## config.mk

```make
export PLATFORM = ihp-sg13g2
export DESIGN_NAME = mv_xform_sched
export DESIGN_NICKNAME = d
export VERILOG_FILES = /design/src/rtl/mv_sched_pkg.sv /design/src/rtl/xform_out_fifo.sv /design/src/rtl/mv_xform_sched.sv
export SDC_FILE = /design/constraint.sdc
export NUM_CORES = 2
export LEC_CHECK = 0
export ABC_AREA = 1
export ABC_CLOCK_PERIOD_IN_PS = 25400
export BUFFER_PORTS_ARGS = -buffer_cell sg13g2_buf_2
export CAP_MARGIN = 20
export CORE_MARGIN = 25
export CORE_UTILIZATION = 50
export DETAILED_ROUTE_END_ITERATION = 6
export PLACE_DENSITY = 0.76
export SETUP_SLACK_MARGIN = 0.4
export SYNTH_ARGS = -nofsm -noshare
export SYNTH_HDL_FRONTEND = slang
export SYNTH_SLANG_ARGS = --single-unit
```

## constraint.sdc

```tcl
create_clock -name clk -period 25.4 [get_ports clk]
set_input_delay 3.81 -clock clk [delete_from_list [all_inputs] [get_ports clk]]
set_output_delay 3.81 -clock clk [all_outputs]
set_load 0.01 [all_outputs]
```

## src/rtl/mv_sched_pkg.sv

```systemverilog
// Shared types and bit-layout constants for the two-source matrix-vector scheduler.
// Matrices are row-major; row 0 and field 0 sit at the MSB end.
package mv_sched_pkg;

  typedef enum logic [1:0] {
    IDLE = 2'd0,
    RUN0 = 2'd1,
    RUN1 = 2'd2
  } SCHED_STATE_t;

  localparam int FLD_W = 32;
  localparam int ROW_W = 4 * FLD_W;
  localparam int MAT_W = 4 * ROW_W;

  function automatic int row_lsb(input int row);
    return MAT_W - ROW_W * (row + 1);
  endfunction

endpackage

```

## src/rtl/xform_out_fifo.sv

```systemverilog
// Result FIFO: pushes unconditionally, pops on pop & valid, zero data while empty.
// Read data is combinational from the head entry.
module xform_out_fifo #(
  parameter int W     = 137,
  parameter int DEPTH = 8,
  parameter int CW    = $clog2(DEPTH + 1)
) (
  input  logic          clk,
  input  logic          rst,
  input  logic          push,
  input  logic [W-1:0]  push_data,
  input  logic          pop,
  output logic          valid,
  output logic [W-1:0]  data,
  output logic [CW-1:0] count
);

  localparam int PW = (DEPTH > 1) ? $clog2(DEPTH) : 1;

  logic [W-1:0]  mem [DEPTH];
  logic [PW-1:0] wp;
  logic [PW-1:0] rp;
  logic          do_pop;

  function automatic logic [PW-1:0] ptr_inc(input logic [PW-1:0] p);
    return (p == PW'(DEPTH - 1)) ? '0 : p + PW'(1);
  endfunction

  assign valid  = (count != '0);
  assign do_pop = pop && valid;
  assign data   = valid ? mem[rp] : '0;

  always_ff @(posedge clk) begin
    if (push) mem[wp] <= push_data;
  end

  always_ff @(posedge clk or posedge rst) begin
    if (rst) begin
      wp    <= '0;
      rp    <= '0;
      count <= '0;
    end else begin
      if (push)   wp <= ptr_inc(wp);
      if (do_pop) rp <= ptr_inc(rp);
      if (push && !do_pop)      count <= count + CW'(1);
      else if (!push && do_pop) count <= count - CW'(1);
    end
  end

endmodule

```

## src/rtl/mv_xform_sched.sv

```systemverilog
// Round-robin burst scheduler feeding a shared 4x4 matrix-vector pipeline, reloading the
// matrix on source change or after a row rewrite; credit-metered issue into a result FIFO.
module mv_xform_sched
  import mv_sched_pkg::*;
#(
  parameter int IDW    = 8,
  parameter int DEPTH  = 8,
  parameter int DP_LAT = 5,
  parameter int BURST  = 4
) (
  input  logic             clk,
  input  logic             rst,
  input  logic             cfg_valid,
  input  logic             cfg_src,
  input  logic [1:0]       cfg_row,
  input  logic [ROW_W-1:0] cfg_data,
  input  logic             req0_valid,
  output logic             req0_ready,
  input  logic [IDW-1:0]   req0_id,
  input  logic [ROW_W-1:0] req0_v,
  input  logic             req1_valid,
  output logic             req1_ready,
  input  logic [IDW-1:0]   req1_id,
  input  logic [ROW_W-1:0] req1_v,
  output logic             dp_m_valid,
  output logic [MAT_W-1:0] dp_m,
  output logic             dp_in_valid,
  output logic [IDW:0]     dp_in_id,
  output logic [ROW_W-1:0] dp_v,
  input  logic             dp_out_valid,
  input  logic [IDW:0]     dp_out_id,
  input  logic [ROW_W-1:0] dp_o,
  output logic             out_valid,
  input  logic             out_ready,
  output logic             out_src,
  output logic [IDW-1:0]   out_id,
  output logic [ROW_W-1:0] out_v
);

  localparam int CW = $clog2(DEPTH + 1);
  localparam int BW = $clog2(BURST + 1);
  localparam int FW = IDW + 1 + ROW_W;

  if (DEPTH < DP_LAT + 1) begin : g_depth_chk
    $error("DEPTH must cover the datapath latency plus one");
  end

  SCHED_STATE_t state, state_nxt;
  logic [ROW_W-1:0] mat [2][4];
  logic [BW-1:0]    burst_cnt, burst_nxt;
  logic [CW-1:0]    inflight, fifo_count;
  logic             loaded_src, dirty, dirty_nxt, last_src;
  logic             gsrc, greq_valid, other_valid, credit_ok, issue, new_loaded;
  logic [FW-1:0]    fifo_data;

  assign gsrc        = (state == RUN1);
  assign greq_valid  = gsrc ? req1_valid : req0_valid;
  assign other_valid = gsrc ? req0_valid : req1_valid;
  // Reserve a FIFO slot for every vertex still inside the pipeline.
  assign credit_ok   = ({1'b0, fifo_count} + {1'b0, inflight}) < (CW + 1)'(DEPTH);
  assign issue       = (state != IDLE) && greq_valid && credit_ok;

  assign req0_ready  = issue && !gsrc;
  assign req1_ready  = issue && gsrc;
  assign dp_in_valid = issue;
  assign dp_in_id    = issue ? {gsrc, (gsrc ? req1_id : req0_id)} : '0;
  assign dp_v        = issue ? (gsrc ? req1_v : req0_v) : '0;
  assign dp_m_valid  = issue && ((gsrc != loaded_src) || dirty);

  for (genvar r = 0; r < 4; r++) begin : g_row
    assign dp_m[row_lsb(r) +: ROW_W] = mat[gsrc][r];
  end

  // A row write to whichever matrix the datapath holds after this edge forces a reload.
  assign new_loaded = issue ? gsrc : loaded_src;
  assign dirty_nxt  = (cfg_valid && (cfg_src == new_loaded)) || (dirty && !issue);

  always_comb begin
    state_nxt = state;
    burst_nxt = burst_cnt;
    if (issue && (burst_cnt < BW'(BURST))) burst_nxt = burst_cnt + BW'(1);
    case (state)
      IDLE: begin
        if (req0_valid && req1_valid) state_nxt = last_src ? RUN0 : RUN1;
        else if (req0_valid)          state_nxt = RUN0;
        else if (req1_valid)          state_nxt = RUN1;
      end
      RUN0, RUN1: begin
        if (other_valid && (!greq_valid || (burst_nxt == BW'(BURST))))
          state_nxt = gsrc ? RUN0 : RUN1;
        else if (!greq_valid && !other_valid)
          state_nxt = IDLE;
      end
      default: state_nxt = IDLE;
    endcase
  end

  always_ff @(posedge clk or posedge rst) begin
    if (rst) begin
      state      <= IDLE;
      burst_cnt  <= '0;
      last_src   <= 1'b1;
      loaded_src <= 1'b0;
      dirty      <= 1'b1;
      inflight   <= '0;
    end else begin
      state      <= state_nxt;
      burst_cnt  <= (state_nxt != state) ? '0 : burst_nxt;
      dirty      <= dirty_nxt;
      loaded_src <= new_loaded;
      if (issue) last_src <= gsrc;
      if (issue && !dp_out_valid)      inflight <= inflight + CW'(1);
      else if (!issue && dp_out_valid) inflight <= inflight - CW'(1);
    end
  end

  always_ff @(posedge clk or posedge rst) begin
    if (rst) begin
      for (int s = 0; s < 2; s++)
        for (int r = 0; r < 4; r++) mat[s][r] <= '0;
    end else if (cfg_valid) begin
      mat[cfg_src][cfg_row] <= cfg_data;
    end
  end

  xform_out_fifo #(.W(FW), .DEPTH(DEPTH), .CW(CW)) u_fifo (
    .clk       (clk),
    .rst       (rst),
    .push      (dp_out_valid),
    .push_data ({dp_out_id, dp_o}),
    .pop       (out_ready),
    .valid     (out_valid),
    .data      (fifo_data),
    .count     (fifo_count)
  );

  assign out_src = fifo_data[FW-1];
  assign out_id  = fifo_data[FW-2 -: IDW];
  assign out_v   = fifo_data[ROW_W-1:0];

endmodule
```

Word level (Yosys, flattened, before mapping)
Memories as Yosys holds them, arrays and structs flattened.
Cells that the tools add are included.
{ "totals": {"ff_bits": 1046, "latch_bits": 0, "rom_bits": 0, "out_inout_bits": 791, "inputBits": 547, "memories": 1, "ramBits": 1096} }
{ "op_classes": {"shift": 0, "div": 0, "multipliers": 0, "eq_ne": 8, "bitwise": 3, "addsub": 8, "reduce_logical": 33, "n_mux": 34, "n_lt_le_gt_ge": 7} }
{ "memory_table": {"columns": ["memory", "depth", "width", "read_ports", "rd_ports_with_merged_regs", "wr", "line_no", "text"], "rows": [
  ["u_fifo.mem", 8, 137, 1, 0, 1, "xform_out_fifo.sv:20", "logic [W-1:0] mem [DEPTH];"]
]} }
{ "op_table": {"columns": ["op", "count"], "rows": [
  ["512-bit two-way mux", 4],
  ["1024-bit bitwise mux", 1],
  ["512-bit demux with 1-bit select", 1],
  ["128-bit two-way mux", 3],
  ["128-bit demux with 2-bit select", 1],
  ["137-bit two-way mux", 1],
  ["1-bit logical AND", 18],
  ["4-bit two-way mux", 4],
  ["2-bit two-way mux", 7],
  ["3-bit two-way mux", 4],
  ["3-bit by 1-bit adder with 3-bit output, second input constant", 3],
  ["3-bit == test, second input constant", 3],
  ["9-bit two-way mux", 1],
  ["4-bit by 1-bit adder with 4-bit output, second input constant", 2],
  ["8-bit two-way mux", 1],
  ["4-bit by 1-bit subtractor with 4-bit output, second input constant", 2],
  ["1-bit zero test", 6],
  ["2-bit nonzero test", 3],
  ["4-bit by 4-bit adder with 5-bit output", 1],
  ["5-bit by 4-bit less-than comparator with 1-bit output, second input constant", 1],
  ["1-bit two-way mux", 5],
  ["2-bit greater-or-equal comparator, second input constant", 2],
  ["1-bit NOT with 2-bit output", 2],
  ["2-bit case mux with 2 select lines", 1],
  ["other kinds (14)", 16]
]} }

Logic depth before layout (Yosys ltp)
{ "logic_depth": {"ltp_word": 13, "mapped_depth": 20, "mapped_depth_nobuf": 18} }

Modules after synthesis
From an unflattened synthesis, not the netlist that was laid out.
{ "unflattened": {"cells_unflattened": 10155, "area_unflattened_um2": 177195.0} }
{ "modules_own_cells": {"columns": ["module", "cells_per_inst", "area_each_um2", "n_inst", "seq_area_each_um2"], "rows": [
  ["xform_out_fifo", 5579, 93358.9, 1, 54181.6],
  ["mv_xform_sched", 4576, 83836.1, 1, 50752.4]
]} }

Worst setup path after synthesis
Ideal clock, no wire load.
{ "synth_path": {"path_kind": "input to output", "from": "input port req1_valid", "to": "output port dp_v[29]", "path_stages": 14, "arrival_time_ns": 4.841, "path_buffers": 6, "required_time_ns": 21.590, "setup_slack_ns": 16.749, "path_cell_list": "buf_8 nand3_1 buf_4 nand2_2 nand2_2 nor3_2 buf_8 inv_2 nor2_1 buf_2 buf_2 buf_1 nand2_1 o21ai_1"} }
{ "synth_between": {"elab_chain_len": 4} }
{ "synth_lines": {"columns": ["element", "line_no", "text"], "rows": [
  ["start, declared", "mv_xform_sched.sv:21", "input logic req1_valid,"],
  ["1-bit two-way mux", "mv_xform_sched.sv:57", "assign greq_valid = gsrc ? req1_valid : req0_valid;"],
  ["1-bit logical AND (2 in series)", "mv_xform_sched.sv:61", "assign issue = (state != IDLE) && greq_valid && credit_ok;"],
  ["net dp_in_valid", "mv_xform_sched.sv:27", "output logic dp_in_valid,"],
  ["128-bit two-way mux", "mv_xform_sched.sv:67", "assign dp_v = issue ? (gsrc ? req1_v : req0_v) : '0;"],
  ["end, declared", "mv_xform_sched.sv:29", "output logic [ROW_W-1:0] dp_v,"]
]} }
The timed path passes the listed nets, and every way through them passes these cells.

Worst setup path after layout
{ "layout_path": {"from": "input port req1_valid", "to": "output port dp_v[67]"} }
{ "layout_between": {"elab_chain_len": 4} }
{ "layout_lines": {"columns": ["element", "line_no"], "rows": [
  ["1-bit two-way mux", "mv_xform_sched.sv:57"],
  ["1-bit logical AND (2 in series)", "mv_xform_sched.sv:61"],
  ["128-bit two-way mux", "mv_xform_sched.sv:67"]
]} }
No other way between the ends.

==> flow_metrics.tcl <==
set metrics [dict create \
    ys_warn_count 1 \
    arrival_ns 6.35 \
    finalSetupTns_ns 0 \
    startpoint_type "input port" \
    final_common_cell "dfrbpq_1" \
    die-area_mm2 0.415 \
    postRouteAntennaNets 0 \
    maxCapViolCount 0 \
    ys_types 32 \
    drt-wirelength-per-cell_um 35.7 \
    dr.first_iter.drc_count 5401 \
    rows 156 \
    rr_worst_depth 10 \
    htree_levels 6 \
    cts_tree "done" \
    cts_setup_buffers 0 \
    critPathTopFamily "buffers and inverters" \
    drv_fanout 1 \
    drv_slew 0 \
    dr.pass1.iters 7 \
    min-delay-path-class "reg -> reg" \
    whs_ns 0.282 \
    syn_avg_cell_area_um2 17.2 \
    end_kind "primary output" \
    use_metal2_pct 32.4 \
    synth_top_area_cell "dfrbpq_1" \
    dp.cells 13100 \
    path_cells "buf_2 > nand3_1 > nand2_2 > nand2_2 > nor3_2 > inv_2 > nor2_1 > buf_1 > buf_1 > buf_1 > buf_1 > buf_1 > nand2_1 > o21ai_1 > buf_2" \
    ir_drop_mv 1.46 \
    min_path_cells 2 \
    insertion_delay_ns 0.45 \
    drive_gt1_share_pct 12.9 \
    drc 0 \
    holdPathEnd "u_fifo.mem[0][34]$_DFFE_PP_" \
    fin_nets 14000 \
    intPower_w 0.00960 \
    final_cell_mix "dfrbpq_1 (2142), nand2_1 (1960), o21ai_1 (1817), buf_2 (1337), buf_1 (1261)" \
    reg2reg_from "u_fifo.wp[1]$_DFFE_PP0P_" \
    grt_max_degree 17 \
    synth.area.top_cells "dfrbpq_1 (59%), o21ai_1 (9.3%), nand2_1 (8.1%)" \
    worstPathRequired_ns 21.59 \
    crit_cells 15 \
    hp-start "u_fifo.mem[0][34]$_DFFE_PP_" \
    core_area_mm2 0.350 \
    routed_wl_mm 483 \
    stdcell_count 13500 \
    violations "fanout limit" \
    syn-cell-area_mm2 0.176 \
    initial_core_util_pct 50.4 \
    vias 83900 \
    leakage_nw 9860 \
    holdBufCountCts 0 \
    netSwitchingFraction_pct 26.4 \
    timing.slew.headroom_pct 57.9 \
    clock_sink_count 2142 \
    io_pins 1338 \
    comb_power_share_pct 25.8 \
    seqPwrFrac_pct 49.2 \
    clkTransAtPathRegs_ns 0.02 \
    reg2reg_slack_ns 22.45 \
    ctsResizeCount 0 \
    use_metal4_pct 0.258 \
    place_congestion 0.714 \
    crit_type "in -> out" \
    post_dp_cell_area_mm2 0.199 \
    slowest_delay_ns 0.34 \
    clock_path_buffers 4 \
    outcome "finished, violations left" \
    final_core_utilization_pct 62.0 \
    p_switching_w 0.00345 \
    slowest_stage "nor2_1" \
    grt_overflow 0 \
    cp_num_buf_inv 8 \
    taps 0 \
    area_growth_pct 23.0 \
    worst_pin_slew_ns 1.05 \
    die_w_um 644 \
    skew_ns 0.0186 \
    grt_use_metal3_pct 24.7 \
    cts_buffers 349 \
    syn-instance-count 10300 \
    setup_viol 0 \
    grt_use_total_pct 14.3 \
    antenna_found_initial 8 \
    rr_endpoint "u_fifo.mem[6][119]$_DFFE_PP_" \
    fin_area_mm2 0.217 \
    grt.busiest_layer "Metal2" \
    rsz0062_at_grt "no" \
    die_height_um 644 \
    crit_top_cell "buf_1" \
    synthDominantCellAreaShare_pct 59.5 \
    clock.fmax_mhz 98.5 \
    hold_violations 0 \
    fin_crit_sh_pct 40.0 \
    grt_pass1_wl_mm 690 \
    cts_root_buf "buf_16" \
    grt_pass1_vias 85300 \
    post-dp-hpwl_mm 388 \
    cellPowerDensity_mw_per_mm2 60.2 \
    clkPwrFrac_pct 25.0 \
    crit_fanout 8 \
    yosysSeqAreaShare_pct 59.5 \
    post_drt_via_cell_ratio 6.20 \
    io_buffers 1337 \
    ys_ff_latch 2142 \
    fin_crit_ns 10.16 \
]
==> power groups by stage <==
| stage | registers, W | clock network (W) | logic (W) |
|---|---|---|---|
| floorplan | 0.00649 | 0 | 0.00197 |
| global placement | 0.00640 | 0 | 0.00323 |
| detailed placement | 0.00644 | 0 | 0.00331 |
| CTS | 0.00642 | 0.00327 | 0.00335 |
| global route | 0.00650 | 0.00339 | 0.00368 |
| finish | 0.00643 | 0.00327 | 0.00337 |
==> per-layer routing <==
layer / up-vias / wire, µm
Metal4: 110 / 14000
Metal2: 40200 / 235000
Metal5: - / 5490
Metal1: 41400 / -
Metal3: 2190 / 229000
==> sequential cells by signal, summed over array words and instances, names as in the netlist <==
| signal | cells |
|---|---|
| loaded_src | 1 |
| inflight | 4 |
| u_fifo.mem | 1096 |
| burst_cnt | 3 |
| state | 2 |
| dirty | 1 |
| u_fifo.wp | 3 |
| last_src | 1 |
| mat | 1024 |
| u_fifo.rp | 3 |
| u_fifo.count | 4 |
==> final cells by class <==
cell class | count | area [µm²]
tie cells | 1096 | 7950
repair buffers | 2598 | 21300
clock inverters | 1 | 7.26
clock buffers | 385 | 17500
multi-input cells | 6826 | 62600
inverters | 480 | 2630
fillers | 17300 | 133000
diodes | 3 | 16.3
flip-flops and latches | 2142 | 105000
==> worst max path at each step <==
stage	from	end	slack, ns
after floorplan	rst	burst_cnt[0]$_DFF_PP0_	3.87
after global placement	req1_valid	dp_v[49]	15.35
after detailed placement	req1_valid	dp_v[86]	15.31
after CTS	req1_valid	dp_v[86]	15.30
after global routing	req1_valid	dp_v[67]	15.03
final	req1_valid	dp_v[67]	15.24
==> cells by family (layout without fill, tap and decap cells) <==
group,count (synthesis),after routing,share of synthesized area (%)
AND/OR/NAND/NOR,3746,3746,17.0
XOR/XNOR,18,18,0.148
AO/OA/AOI/OAI,2596,2596,13.5
flip-flops,2142,2142,59.5
other,1,1099,0.00411
multiplexers,466,466,4.79
buffers and inverters,1300,3464,5.01
==> synthesized netlist by cell type (all sizes together) <==
cell    instances
a21oi         619
o21ai        1817
nand2b        555
nand2        1969
xor2            5
and3          137
nor2          511
a21o            1
mux2          466
a22oi         159
nand3         556
inv           480
tiehi           1
xnor2          13
buf           820
nor3            8
dfrbpq       2142
and2            1
nor4            2
nand4           3
nor2b           4
==> stage by stage <==
stage          setup slack (ns)  power [W]
2_1_floorplan              3.87    0.00846
3_3_place_gp              15.35    0.00964
3_5_place_dp              15.31    0.00975
4_1_cts                   15.30     0.0130
5_1_grt                   15.03     0.0136
6_report                  15.24     0.0131
==> tightest hold or removal path, cell delays in order (launching register included) <==
cell	delay [ns]
dfrbpq_1	0.17
nand2_1	0.04
o21ai_1	0.04
Note: power is estimated with default switching activity, not from simulation.
